### src/rtl/sync_fifo_read_ctrl.sv
// sync_fifo_read_ctrl: head pointer, storage read strobe and valid/ready output stage of the synchronous FIFO
module sync_fifo_read_ctrl #(
    parameter int DATA_WIDTH       = 64,
    parameter int NUM_FIFO_BLOCKS  = 1024,
    parameter int POINTER_NUM_BITS = $clog2(NUM_FIFO_BLOCKS)
) (
    input  logic                        clk_i,
    input  logic                        rst_n_i,
    input  logic [POINTER_NUM_BITS:0]   wr_ptr_i,
    output logic [POINTER_NUM_BITS:0]   rd_ptr_o,
    output logic                        rd_req_o,
    output logic [POINTER_NUM_BITS-1:0] rd_addr_o,
    input  logic [DATA_WIDTH-1:0]       rd_data_i,
    output logic [DATA_WIDTH-1:0]       data_o,
    output logic                        valid_o,
    input  logic                        ready_i,
    output logic                        empty_o,
    output logic [POINTER_NUM_BITS:0]   fill_level_o,
    output logic                        err_o
);
    typedef enum logic [1:0] {IDLE = 2'd0, WAIT = 2'd1, PRESENT = 2'd2} state_t;
    localparam logic [POINTER_NUM_BITS:0] FULL_LVL = (POINTER_NUM_BITS+1)'(NUM_FIFO_BLOCKS);
    localparam logic [POINTER_NUM_BITS:0] PTR_ONE  = (POINTER_NUM_BITS+1)'(1);
    state_t                      state_q, state_d;
    logic [POINTER_NUM_BITS:0]   rd_ptr_q, rd_ptr_d;
    logic [DATA_WIDTH-1:0]       data_q, data_d;
    logic                        err_q, err_d;
    logic                        corrupt;
    assign fill_level_o = wr_ptr_i - rd_ptr_q;
    assign empty_o      = wr_ptr_i == rd_ptr_q;
    assign corrupt      = fill_level_o > FULL_LVL;
    // No strobe during reset or while the pointer pair is inconsistent, even before err_q registers it
    assign rd_req_o     = rst_n_i && !err_q && !corrupt && !empty_o &&
                          (state_q == IDLE || (state_q == PRESENT && ready_i));
    assign rd_ptr_o     = rd_ptr_q;
    assign rd_addr_o    = rd_ptr_q[POINTER_NUM_BITS-1:0];
    assign data_o       = data_q;
    assign valid_o      = state_q == PRESENT;
    assign err_o        = err_q;
    always_comb begin
        state_d  = state_q == WAIT ? PRESENT :
                   rd_req_o ? WAIT :
                   (state_q == PRESENT && !ready_i) ? PRESENT : IDLE;
        rd_ptr_d = rd_req_o ? rd_ptr_q + PTR_ONE : rd_ptr_q;
        data_d   = state_q == WAIT ? rd_data_i : data_q;
        err_d    = err_q | corrupt;
    end
    always_ff @(posedge clk_i) begin
        if (!rst_n_i) begin
            state_q  <= IDLE;
            rd_ptr_q <= '0;
            data_q   <= '0;
            err_q    <= 1'b0;
        end else begin
            state_q  <= state_d;
            rd_ptr_q <= rd_ptr_d;
            data_q   <= data_d;
            err_q    <= err_d;
        end
    end
endmodule

### config.mk
export PLATFORM = asap7
export DESIGN_NAME = sync_fifo_read_ctrl
export DESIGN_NICKNAME = d
export VERILOG_FILES = /design/src/rtl/sync_fifo_read_ctrl.sv
export SDC_FILE = /design/constraint.sdc
export NUM_CORES = 1
export LEC_CHECK = 0
export ABC_CLOCK_PERIOD_IN_PS = 840
export BUFFER_PORTS_ARGS = -buffer_cell BUFx2_ASAP7_75t_R
export CAP_MARGIN = 20
export CORE_MARGIN = 2
export CORE_UTILIZATION = 52
export CORNER = BC
export DETAILED_ROUTE_END_ITERATION = 8
export GPL_TIMING_DRIVEN = 0
export PLACE_DENSITY = 0.9
export SKIP_LAST_GASP = 1
export SYNTH_ARGS = -nofsm -noshare
export SYNTH_HDL_FRONTEND = slang
export SYNTH_SLANG_ARGS = --single-unit
### constraint.sdc
# times in ps, capacitances in fF
create_clock -name clk_i -period 840 [get_ports clk_i]
set_input_delay 126 -clock clk_i [delete_from_list [all_inputs] [get_ports clk_i]]
set_output_delay 126 -clock clk_i [all_outputs]
set_load 3 [all_outputs]
==> results of run 1 <==
-- critical path: cells and delay by family --
kind	cells	cell delay [ps]
AO/OA/AOI/OAI	1	27
XOR/XNOR	1	22
adder cells (fa/ha/maj)	3	69
AND/OR/NAND/NOR	4	94
buffers and inverters	4	58
-- kinds of logic (layout without fill, tap and decap cells) --
kind of cell,Yosys count,count (layout)
buffers and inverters,114,306
and+or+nand+nor,48,48
DFF,78,78
xor gates and xnor gates,21,21
adders and majority gates,9,9
AOI/OAI and AO/OA,99,99
-- worst paths after layout --
check,startpoint,end,slack [ps],cells after the start
worst min-delay path,data_o[0],data_o[0],44,2
worst max-delay path,wr_ptr_i[1],rd_req_o,314,13
worst max register to register,rd_ptr_o[1],rd_ptr_o[7],494,13
worst min register to register,data_o[0],data_o[0],44,2
-- state kept, by name (all words and copies together) (netlist names) --
register	cells
state_q	2
err_o	1
rd_ptr_o	11
data_o	64
-- layout by cell type, fill, tap and decap left out, types with 2 or more instances in the layout --
| cell type | n |
|---|---|
| AND2x2_ASAP7_75t_R | 10 |
| AND3x1_ASAP7_75t_R | 2 |
| AND4x1_ASAP7_75t_R | 2 |
| AO21x1_ASAP7_75t_R | 4 |
| AO221x1_ASAP7_75t_R | 3 |
| AO22x1_ASAP7_75t_R | 64 |
| AOI21x1_ASAP7_75t_R | 4 |
| BUFx2_ASAP7_75t_R | 212 |
| BUFx3_ASAP7_75t_R | 3 |
| BUFx4f_ASAP7_75t_R | 2 |
| DFFHQNx1_ASAP7_75t_R | 78 |
| INVx1_ASAP7_75t_R | 82 |
| MAJx2_ASAP7_75t_R | 8 |
| NAND2x1_ASAP7_75t_R | 5 |
| NOR2x1_ASAP7_75t_R | 6 |
| OA211x2_ASAP7_75t_R | 9 |
| OA21x2_ASAP7_75t_R | 4 |
| OAI21x1_ASAP7_75t_R | 7 |
| OR2x2_ASAP7_75t_R | 5 |
| OR3x1_ASAP7_75t_R | 7 |
| OR4x1_ASAP7_75t_R | 5 |
| OR5x1_ASAP7_75t_R | 3 |
| XNOR2x2_ASAP7_75t_R | 11 |
| XOR2x2_ASAP7_75t_R | 10 |
-- where the power goes --
group          leakage, nW  switching (mW)  internal (mW)
Sequential            12.8         0.00198          0.149
Combinational         28.1          0.0281         0.0267
Clock                 1.34          0.0540         0.0401
Total                 42.2          0.0841          0.216
-- metal layers --
metal  routed length, microns  vias to the layer above  share of wire  GRT usage
M5                        106                        0          0.079     0.0436
M3                        545                      321           0.41      0.142
M7                          0                        -              0          0
M2                        472                     2027           0.35      0.165
M4                        211                       96           0.16     0.0528
M6                          0                        0              0          0
M1                          -                     1593              -          -
-- area by class of cell --
class | instances | area, sq um | share of cell area
plain buffers | 32 | 2.64 | 0.0391
clock buffers | 12 | 1.33 | 0.0197
clock inverters | 4 | 0.612 | 0.00908
inverters | 82 | 3.59 | 0.0532
multi-input cells | 177 | 21.6 | 0.321
flip-flops and latches | 78 | 22.7 | 0.337
well taps | 70 | 2.04 | 0.0303
repair buffers | 176 | 12.8 | 0.190
==> metrics.csv, run 1 <==
stage,metric,value,unit
sta,maxClockFrequency,1900,MHz
placement,numPlacedInstances,615,
pwr,max-vdd-ir-drop,1810,uV
grt,via_count_of_the_first_global_routing_pass,3845,
cells_and_area,fill_cells,443,
sta,layout_setup_ws,314,ps
critical_path,cell_with_the_largest_stage_delay_on_the_worst_path,OR4x1_ASAP7_75t_R,
placement,post_dp_cell_area,65.5,sq um
grt,grt_first_pass_wirelength,2030,microns
critical_path,start_kind,input pin,
sta,timing_hold_violations_final,0,
sta,finalCriticalPeriod,526,ps
placement,place_congestion,0.564,
clocking,cts_root_buffer,BUFx2_ASAP7_75t_R,
critical_path,critical_path_class,in -> out,
run,timing.max_cap.violations,0,
floorplan,core_area,92.4,sq um
worst_hold_path,worst_hold_class,reg -> reg,
drt,detail_route.drc_violations,0,
cells_and_area,stdcell_count,631,
clocking,cts_resized,0,
placement,post_dp_hpwl,1110,microns
cells_and_area,antenna-diode-count,0,
cells_and_area,num-nets-final,635,
synth,synth.top_cells.by_count,"INVx1_ASAP7_75t_R (82), DFFHQNx1_ASAP7_75t_R (78), AO22x1_ASAP7_75t_R (64)",
critical_path,worstPathCellList,BUFx2 > INVx1 > FAx1 > MAJx2 > MAJx2 > AO221x1 > XOR2x2 > OR5x1 > OR4x1 > AND2x4 > BUFx12f > NOR2x2 > BUFx2,
cells_and_area,cell_area_after_layout,67.4,sq um
clocking,cts_max_path_buffers,2,
synth,mappedNetlistNets,448,
synth,syn_area_per_cell,0.137,sq um
drt,drt-pass1-iter-count,3,
clocking,cts_inserted_buffers,9,
cells_and_area,final_layout_size_suffix_gt1_frac,0.510,
clocking,cts_tree,done,
critical_path,crit_path_end_kind,primary output,
outcome,run_status,"complete, no violations",
clocking,hold_buffers,0,
synth,ys_async_sr_fraction,0,
synth,combinational_family_with_the_most_area_after_synthesis,compound AO/OA/AOI/OAI gates,
synth,synth_warnings,1,
synth,synth_top_area_cell,DFFHQNx1_ASAP7_75t_R,
floorplan,initial_core_util,0.548,
placement,place_ws,316,ps
synth,yosys_register_bits,78,
floorplan,chipWidth,13.9,microns
drt,first_iter_violations,85,
sta,timing.slew.headroom,0.828,
pwr,total_leakage_power,42.2,nW
clocking,cts_num_sinks,78,
critical_path,biggest_cell_delay_along_the_critical_path,35,ps
clocking,cts.htree.levels,3,
sta,slew_viol_final,0,
drt,antenna_violating_nets_post_route,0,
synth,synth_area_leaders,"DFFHQNx1_ASAP7_75t_R (45%), AO22x1_ASAP7_75t_R (17%), INVx1_ASAP7_75t_R (7.1%)",
synth,synth_compound_area_frac,0.247,
synth,seq_area_frac_synth,0.449,
drt,route.detailed.vias_per_inst,6.40,
drt,wl,1340,microns
synth,synth_top_cell_area_share,0.449,
pwr,total_power,300,uW
floorplan,die_h,13.9,microns
synth,ys_types,33,
pwr,total_power_per_unit_cell_area,4450,nW/um^2
grt,grt_max_degree,15,
synth,syn_area,50.6,sq um
cells_and_area,utilization,0.730,
sta,tns,0,ps
drt,post_drt_wl_per_cell,2.12,microns
drt,num_vias,4037,
critical_path,critical_path_arrival,400,ps
clocking,cts_setup_buffers,0,
floorplan,dieArea,192,sq um
floorplan,row_count,35,
synth,synth_top_flop_cell,DFFHQNx1_ASAP7_75t_R,
sta,grt_setup_unrepaired,false,
critical_path,worstPathMaxFanout,10,
sta,setup_viol,0,
floorplan,num_io_pins,178,
synth,synthMostInstantiatedCell,INVx1_ASAP7_75t_R,
sta,worst_hold_slack,44.0,ps
synth,synthesis.instances,369,
grt,grt_usage,0.0813,
synth,synthSimpleGateAreaFrac,0.0893,
synth,synth_xor_area_frac,0.0666,
cells_and_area,syn2layout_area_growth,33.2,%
sta,worst_slew_pin_slew,55.0,ps
synth,synth-adder-area-share,0.0248,
clocking,clkSlewWorstSetupHoldPaths,30,ps
clocking,worstSkewPairLatency,48,ps
sta,skew,4.66,ps
grt,grt_overflow_total,0,
sta,finalCritPeriodShare,0.626,
critical_path,worst-endpoint-required,714,ps
placement,io_buffers,176,
No activity file was read; power rests on OpenSTA's default activity.
==> inputs of run 2 (changes only) <==
--- a/config.mk
+++ b/config.mk
@@ -5,15 +5,16 @@
 export SDC_FILE = /design/constraint.sdc
 export NUM_CORES = 1
 export LEC_CHECK = 0
-export ABC_CLOCK_PERIOD_IN_PS = 840
+export ABC_AREA = 1
+export ABC_CLOCK_PERIOD_IN_PS = 520
 export BUFFER_PORTS_ARGS = -buffer_cell BUFx2_ASAP7_75t_R
 export CAP_MARGIN = 20
 export CORE_MARGIN = 2
-export CORE_UTILIZATION = 52
+export CORE_UTILIZATION = 51
 export CORNER = BC
 export DETAILED_ROUTE_END_ITERATION = 8
 export GPL_TIMING_DRIVEN = 0
-export PLACE_DENSITY = 0.9
+export PLACE_DENSITY = 0.87
 export SKIP_LAST_GASP = 1
 export SYNTH_ARGS = -nofsm -noshare
 export SYNTH_HDL_FRONTEND = slang
==> constraint.sdc (replaced) <==
# times in ps, capacitances in fF
create_clock -name clk_i -period 520 [get_ports clk_i]
set_input_delay 78 -clock clk_i [delete_from_list [all_inputs] [get_ports clk_i]]
set_output_delay 78 -clock clk_i [all_outputs]
set_load 3 [all_outputs]
==> run 2 against run 1 <==
Against the previous run: highest routed layer unchanged; synthesized cell count up 18%; die area up 12%; register-to-register slack lost 270 ps; core utilization decreased by 5.5 points; combinational power rose by 110%; first-iteration DRC count is 19% higher; clock power increased by 90%; via count grew 9.4%.
==> metrics.csv, run 2 <==
stage,metric,value,unit
drt,wl,1480,microns
synth,synth_warnings,1,
sta,grt_setup_unrepaired,false,
synth,syn_area_per_cell,0.133,sq um
grt,grt_first_pass_wirelength,2230,microns
critical_path,start_kind,flip-flop,
synth,yosys_register_bits,78,
sta,tns,0,ps
sta,layout_setup_ws,104,ps
clocking,cts_resized,0,
critical_path,r2r_start,rd_ptr_o[1],
critical_path,biggest_cell_delay_along_the_critical_path,37,ps
clocking,cts_tree,done,
pwr,total_power_per_unit_cell_area,7190,nW/um^2
critical_path,critPathTopFamily,buffers and inverters,
placement,io_buffers,177,
synth,synth_top_flop_cell,DFFHQNx1_ASAP7_75t_R,
drt,first_iter_violations,101,
drt,m4_routed_wirelength,163,microns
grt,grt_overflow_total,0,
sta,worst_slew_pin_slew,73.7,ps
sta,timing.slew.headroom,0.770,
clocking,cts_num_sinks,78,
clocking,worstSkewPairLatency,48,ps
clocking,clkSlewWorstSetupHoldPaths,21,ps
critical_path,worstPathCellList,BUFx3 > INVx2 > FAx1 > NAND3x1 > AOI21x1 > OAI21x1 > NAND2x1 > XOR2x2 > INVx3 > OAI21x1 > BUFx6f > NOR2x1 > BUFx2,
cells_and_area,most_frequent_cells_in_the_layout,"BUFx2_ASAP7_75t_R (201), INVx1_ASAP7_75t_R (89), DFFHQNx1_ASAP7_75t_R (78)",
critical_path,cell_with_the_largest_stage_delay_on_the_worst_path,DFFHQNx1_ASAP7_75t_R,
placement,post_dp_hpwl,1250,microns
floorplan,dieArea,216,sq um
drt,drt-m2-wl,471,microns
critical_path,path_common_cell,OAI21x1_ASAP7_75t_R,
run,timing.max_cap.violations,0,
floorplan,die_h,14.7,microns
critical_path,critical_path_arrival,338,ps
cells_and_area,layout.area.seq,22.7,sq um
grt,grt_max_degree,15,
floorplan,core_area,112,sq um
cells_and_area,utilization,0.675,
pwr,max-vdd-ir-drop,5440,uV
synth,synth_area_leaders,"DFFHQNx1_ASAP7_75t_R (39%), AO22x1_ASAP7_75t_R (14%), XOR2x2_ASAP7_75t_R (7.2%)",
clocking,cts_inserted_buffers,9,
clocking,cts_root_buffer,BUFx4_ASAP7_75t_R,
critical_path,reg2reg_depth,13,
grt,grt_usage,0.0811,
sta,slew_viol_final,0,
floorplan,num_io_pins,178,
drt,route.detailed.vias_per_inst,6.24,
sta,maxClockFrequency,2400,MHz
drt,num_vias,4416,
pwr,total_power,543,uW
synth,mappedNetlistNets,516,
drt,m3_length,667,microns
cells_and_area,syn2layout_area_growth,29.7,%
critical_path,setup.reg_to_reg.worst_slack,228,ps
placement,place_ws,120,ps
drt,antenna_violating_nets_post_route,0,
clocking,cts_max_path_buffers,2,
synth,synthesis.instances,437,
synth,syn_area,58.3,sq um
cells_and_area,fill_cells,558,
worst_hold_path,holdPathStages,2,
floorplan,chipWidth,14.7,microns
synth,synthMostInstantiatedCell,INVx1_ASAP7_75t_R,
sta,skew,3.12,ps
sta,finalCritPeriodShare,0.800,
pwr,total_leakage_power,46.7,nW
critical_path,timing.rr.end,rd_ptr_o[7],
cells_and_area,antenna-diode-count,0,
clocking,cts.htree.levels,3,
sta,worst_hold_slack,39.5,ps
cells_and_area,multi_input_area,28.3,sq um
floorplan,initial_core_util,0.520,
cells_and_area,largest_register_ffs,64,
critical_path,worst-endpoint-required,442,ps
synth,ys_types,29,
worst_hold_path,min_to,data_o[26],
critical_path,cp.buffers_inverters,5,
critical_path,worstPathMaxFanout,10,
synth,synth_top_cell_area_share,0.390,
cells_and_area,num-nets-final,704,
grt,via_count_of_the_first_global_routing_pass,4319,
worst_hold_path,worstHoldStart,rd_data_i[26],
sta,setup_viol,0,
clocking,hold_buffers,0,
drt,drt-pass1-iter-count,3,
worst_hold_path,worst_hold_class,in -> reg,
synth,ys_async_sr_fraction,0,
sta,finalCriticalPeriod,416,ps
clocking,cts_setup_buffers,0,
drt,post_drt_wl_per_cell,2.08,microns
critical_path,critical_path_class,reg -> out,
cells_and_area,final_layout_size_suffix_gt1_frac,0.451,
synth,seq_area_frac_synth,0.390,
synth,synth.top_cells.by_count,"INVx1_ASAP7_75t_R (89), DFFHQNx1_ASAP7_75t_R (78), AO22x1_ASAP7_75t_R (64)",
placement,place_congestion,0.595,
synth,synth_top_area_cell,DFFHQNx1_ASAP7_75t_R,
cells_and_area,layout.cells.most_common,BUFx2_ASAP7_75t_R,
floorplan,row_count,39,
sta,timing_hold_violations_final,0,
critical_path,crit_path_end_kind,primary output,
drt,detail_route.drc_violations,0,
outcome,run_status,"complete, no violations",
[run 2: area by class of cell]
class,count,share of cell area
multi-input cells,227,0.374
flip-flops and latches,78,0.301
repair buffers,177,0.171
inverters,100,0.0604
plain buffers,32,0.0359
well taps,78,0.0301
clock buffers,12,0.0226
clock inverters,4,0.00540
[run 2: power breakdown]
part / internal [mW] / switching, mW / total, mW
clock: 0.0906 / 0.0887 / 0.179
combinational: 0.0507 / 0.0661 / 0.117
sequential: 0.243 / 0.00377 / 0.247
total: 0.384 / 0.159 / 0.543
[run 2: cells by family (layout without fill, tap and decap cells)]
kind of cell | after synthesis | in the layout | share of synthesized area
compound gates | 115 | 115 | 0.245
simple gates | 75 | 75 | 0.138
xor+xnor | 34 | 34 | 0.0945
flops | 78 | 78 | 0.390
fa+ha+maj | 3 | 3 | 0.00800
buf+inv | 132 | 325 | 0.125
[run 2: metal layers]
layer | share of wire | track usage
M7 | 0 | 0
M6 | 0 | 0
M5 | 0.12 | 0.0494
M4 | 0.11 | 0.0402
M3 | 0.45 | 0.161
M2 | 0.32 | 0.149
[run 2: how the worst max path moves through the flow]
| stage | from | to | slack [ps] | depth (start not counted) |
|---|---|---|---|---|
| after CTS | rd_ptr_o[1] | rd_req_o | 102 | 13 |
| after floorplan | wr_ptr_i[1] | rd_req_o | 162 | 11 |
| after global routing | rd_ptr_o[1] | rd_req_o | 86 | 13 |
| after global placement | wr_ptr_i[1] | rd_req_o | 121 | 13 |
| after detailed placement | wr_ptr_i[1] | rd_req_o | 120 | 13 |
| final | rd_ptr_o[1] | rd_req_o | 104 | 13 |
[run 2: through the flow]
stage                     cell area [sq um]  cells
after floorplan                        58.3    437
after CTS                              75.6    708
after global placement                 73.5    692
after detailed placement               73.5    692
final                                  75.6    708
after global routing                   75.6    708
==> inputs of run 3 (changes only) <==
--- a/config.mk
+++ b/config.mk
@@ -5,16 +5,16 @@
 export SDC_FILE = /design/constraint.sdc
 export NUM_CORES = 1
 export LEC_CHECK = 0
-export ABC_AREA = 1
-export ABC_CLOCK_PERIOD_IN_PS = 520
+export ABC_AREA = 0
+export ABC_CLOCK_PERIOD_IN_PS = 340
 export BUFFER_PORTS_ARGS = -buffer_cell BUFx2_ASAP7_75t_R
 export CAP_MARGIN = 20
 export CORE_MARGIN = 2
-export CORE_UTILIZATION = 51
+export CORE_UTILIZATION = 44
 export CORNER = BC
 export DETAILED_ROUTE_END_ITERATION = 8
 export GPL_TIMING_DRIVEN = 0
-export PLACE_DENSITY = 0.87
+export PLACE_DENSITY = 0.82
 export SKIP_LAST_GASP = 1
 export SYNTH_ARGS = -nofsm -noshare
 export SYNTH_HDL_FRONTEND = slang
==> constraint.sdc (replaced) <==
# times in ps, capacitances in fF
create_clock -name clk_i -period 340 [get_ports clk_i]
set_input_delay 51 -clock clk_i [delete_from_list [all_inputs] [get_ports clk_i]]
set_output_delay 51 -clock clk_i [all_outputs]
set_load 3 [all_outputs]
==> run 3 against run 2 <==
Against the previous run: flip-flop and latch count stayed put; highest routed layer unchanged; final cell count is 9.2% lower; via count is 9.1% lower; non-clock buffer count is 4 higher; count of clock-buffer cells in the layout is 2 higher; clock power is 53% higher; the flow now finishes with violations (setup timing).
==> metrics.csv, run 3 (synthesized netlist as in run 1, its figures left out) <==
stage,metric,value,unit
outcome,run_status,"complete, but fails checks",
outcome,violations,setup timing,
clocking,cts_inserted_buffers,9,
critical_path,start_kind,flip-flop,
drt,first_iter_violations,79,
sta,worst_slew_pin_slew,55.6,ps
cells_and_area,largest_register_ffs,64,
clocking,cts_max_path_buffers,2,
critical_path,cell_with_the_largest_stage_delay_on_the_worst_path,DFFHQNx1_ASAP7_75t_R,
sta,finalCriticalPeriod,370,ps
floorplan,initial_core_util,0.452,
sta,setup_viol,1,
sta,grt_setup_unrepaired,true,
drt,wl,1340,microns
cells_and_area,utilization,0.610,
clocking,clkSlewWorstSetupHoldPaths,18,ps
cells_and_area,fill_cells,562,
pwr,total_leakage_power,43.2,nW
sta,maxClockFrequency,2700,MHz
drt,detail_route.drc_violations,0,
sta,skew,2.48,ps
critical_path,path_common_cell,MAJx2_ASAP7_75t_R,
sta,finalCritPeriodShare,1.09,
clocking,cts_num_sinks,78,
placement,post_dp_hpwl,1130,microns
critical_path,crit_path_end_kind,primary output,
clocking,hold_buffers,0,
pwr,max-vdd-ir-drop,5160,uV
clocking,cts_root_buffer,BUFx4_ASAP7_75t_R,
sta,slew_viol_final,0,
critical_path,worst-endpoint-required,289,ps
drt,drt-pass1-iter-count,4,
critical_path,critical_path_arrival,319,ps
critical_path,worstPathCellList,NOR2x2 > FAx1 > MAJx2 > MAJx2 > BUFx3 > MAJx2 > MAJx2 > XOR2x2 > OR4x1 > AND2x4 > NOR2x2 > BUFx6f,
grt,grt_max_degree,13,
critical_path,biggest_cell_delay_along_the_critical_path,47,ps
placement,place_congestion,0.541,
critical_path,critical_path_class,reg -> out,
critical_path,worstPathMaxFanout,2,
clocking,cts.htree.levels,3,
cells_and_area,stdcell_count,643,
floorplan,row_count,39,
grt,grt_usage,0.0736,
clocking,cts_tree,done,
sta,timing.slew.headroom,0.826,
placement,numPlacedInstances,623,
drt,post_drt_wl_per_cell,2.08,microns
floorplan,num_io_pins,178,
cells_and_area,syn2layout_area_growth,34.9,%
sta,layout_setup_ws,-30.0,ps
floorplan,chipWidth,14.7,microns
floorplan,dieArea,217,sq um
pwr,total_power_per_unit_cell_area,11500,nW/um^2
grt,via_count_of_the_first_global_routing_pass,3917,
cells_and_area,antenna-diode-count,0,
grt,grt_overflow_total,0,
floorplan,core_area,112,sq um
sta,timing_hold_violations_final,0,
placement,place_ws,-38.0,ps
clocking,worstSkewPairLatency,46,ps
placement,io_buffers,176,
worst_hold_path,worst_hold_class,in -> reg,
floorplan,die_h,14.7,microns
cells_and_area,layout.cells.most_common,BUFx2_ASAP7_75t_R,
drt,num_vias,4013,
drt,antenna_violating_nets_post_route,0,
grt,grt_first_pass_wirelength,2030,microns
run,timing.max_cap.violations,0,
cells_and_area,final_layout_size_suffix_gt1_frac,0.517,
drt,route.detailed.vias_per_inst,6.24,
cells_and_area,most_frequent_cells_in_the_layout,"BUFx2_ASAP7_75t_R (202), INVx1_ASAP7_75t_R (81), DFFHQNx1_ASAP7_75t_R (78)",
cells_and_area,num-nets-final,640,
[run 3: layout make-up]
type	count	area, sq um	area share
plain buffers	28	2.06	0.0301
clock buffers	14	2.06	0.0301
clock inverters	1	0.0729	0.00107
inverters	82	3.62	0.0529
multi-input cells	177	21.7	0.318
flip-flops and latches	78	22.7	0.333
well taps	78	2.27	0.0333
repair buffers	185	13.8	0.202
[run 3: per-layer routing]
metal | global-route usage | up-vias | wire, microns
M1 | - | 1602 | -
M2 | 0.155 | 2036 | 484
M5 | 0.0306 | 0 | 82
M6 | 0 | 0 | 0
M3 | 0.130 | 297 | 531
M4 | 0.0497 | 78 | 239
M7 | 0 | - | 0
[run 3: power breakdown]
group | switching, mW | internal, mW | total, mW | leakage, nW
clock network | 0.117 | 0.157 | 0.274 | 1.82
registers | 0.00524 | 0.368 | 0.374 | 12.8
logic | 0.0694 | 0.0660 | 0.135 | 28.6
[run 3: worst paths after layout]
path                            depth (start not counted)  slack (ps)           end          start
worst min-delay path                                    2          17    data_o[46]  rd_data_i[46]
worst min register to register                          2          43    data_o[57]     data_o[57]
worst max-delay path                                   12         -30      rd_req_o    rd_ptr_o[0]
worst max register to register                         13          17  rd_ptr_o[10]    rd_ptr_o[0]
[run 3: critical path: cells and delay by family, from the launching register on]
kind	cells	cell delay, ps
buffers and inverters	2	30
flip-flops	1	47
AND/OR/NAND/NOR	4	68
XOR/XNOR	1	20
adder cells (fa/ha/maj)	5	105
[run 3: timing repair]
action / 4_1_cts / 5_1_grt
setup buffers: 7 / 2
pin swaps: 9 / 3
gates resized for setup: 4 / 3
endpoints found under the setup margin: 2 / 5
gates cloned: 0 / 0
[run 3: metrics by stage]
step	TNS [ps]	power (mW)	hold WS, ps	cell area, sq um
finish	-30.0	0.783	16.5	68.3
CTS	-36.7	0.789	15.5	68.4
global route	-51.6	0.803	13.5	68.3
detailed placement	-78.4	0.522	43.0	65.7
floorplan	0	0.469	50.4	50.6
global placement	-48.1	0.521	43.0	65.7
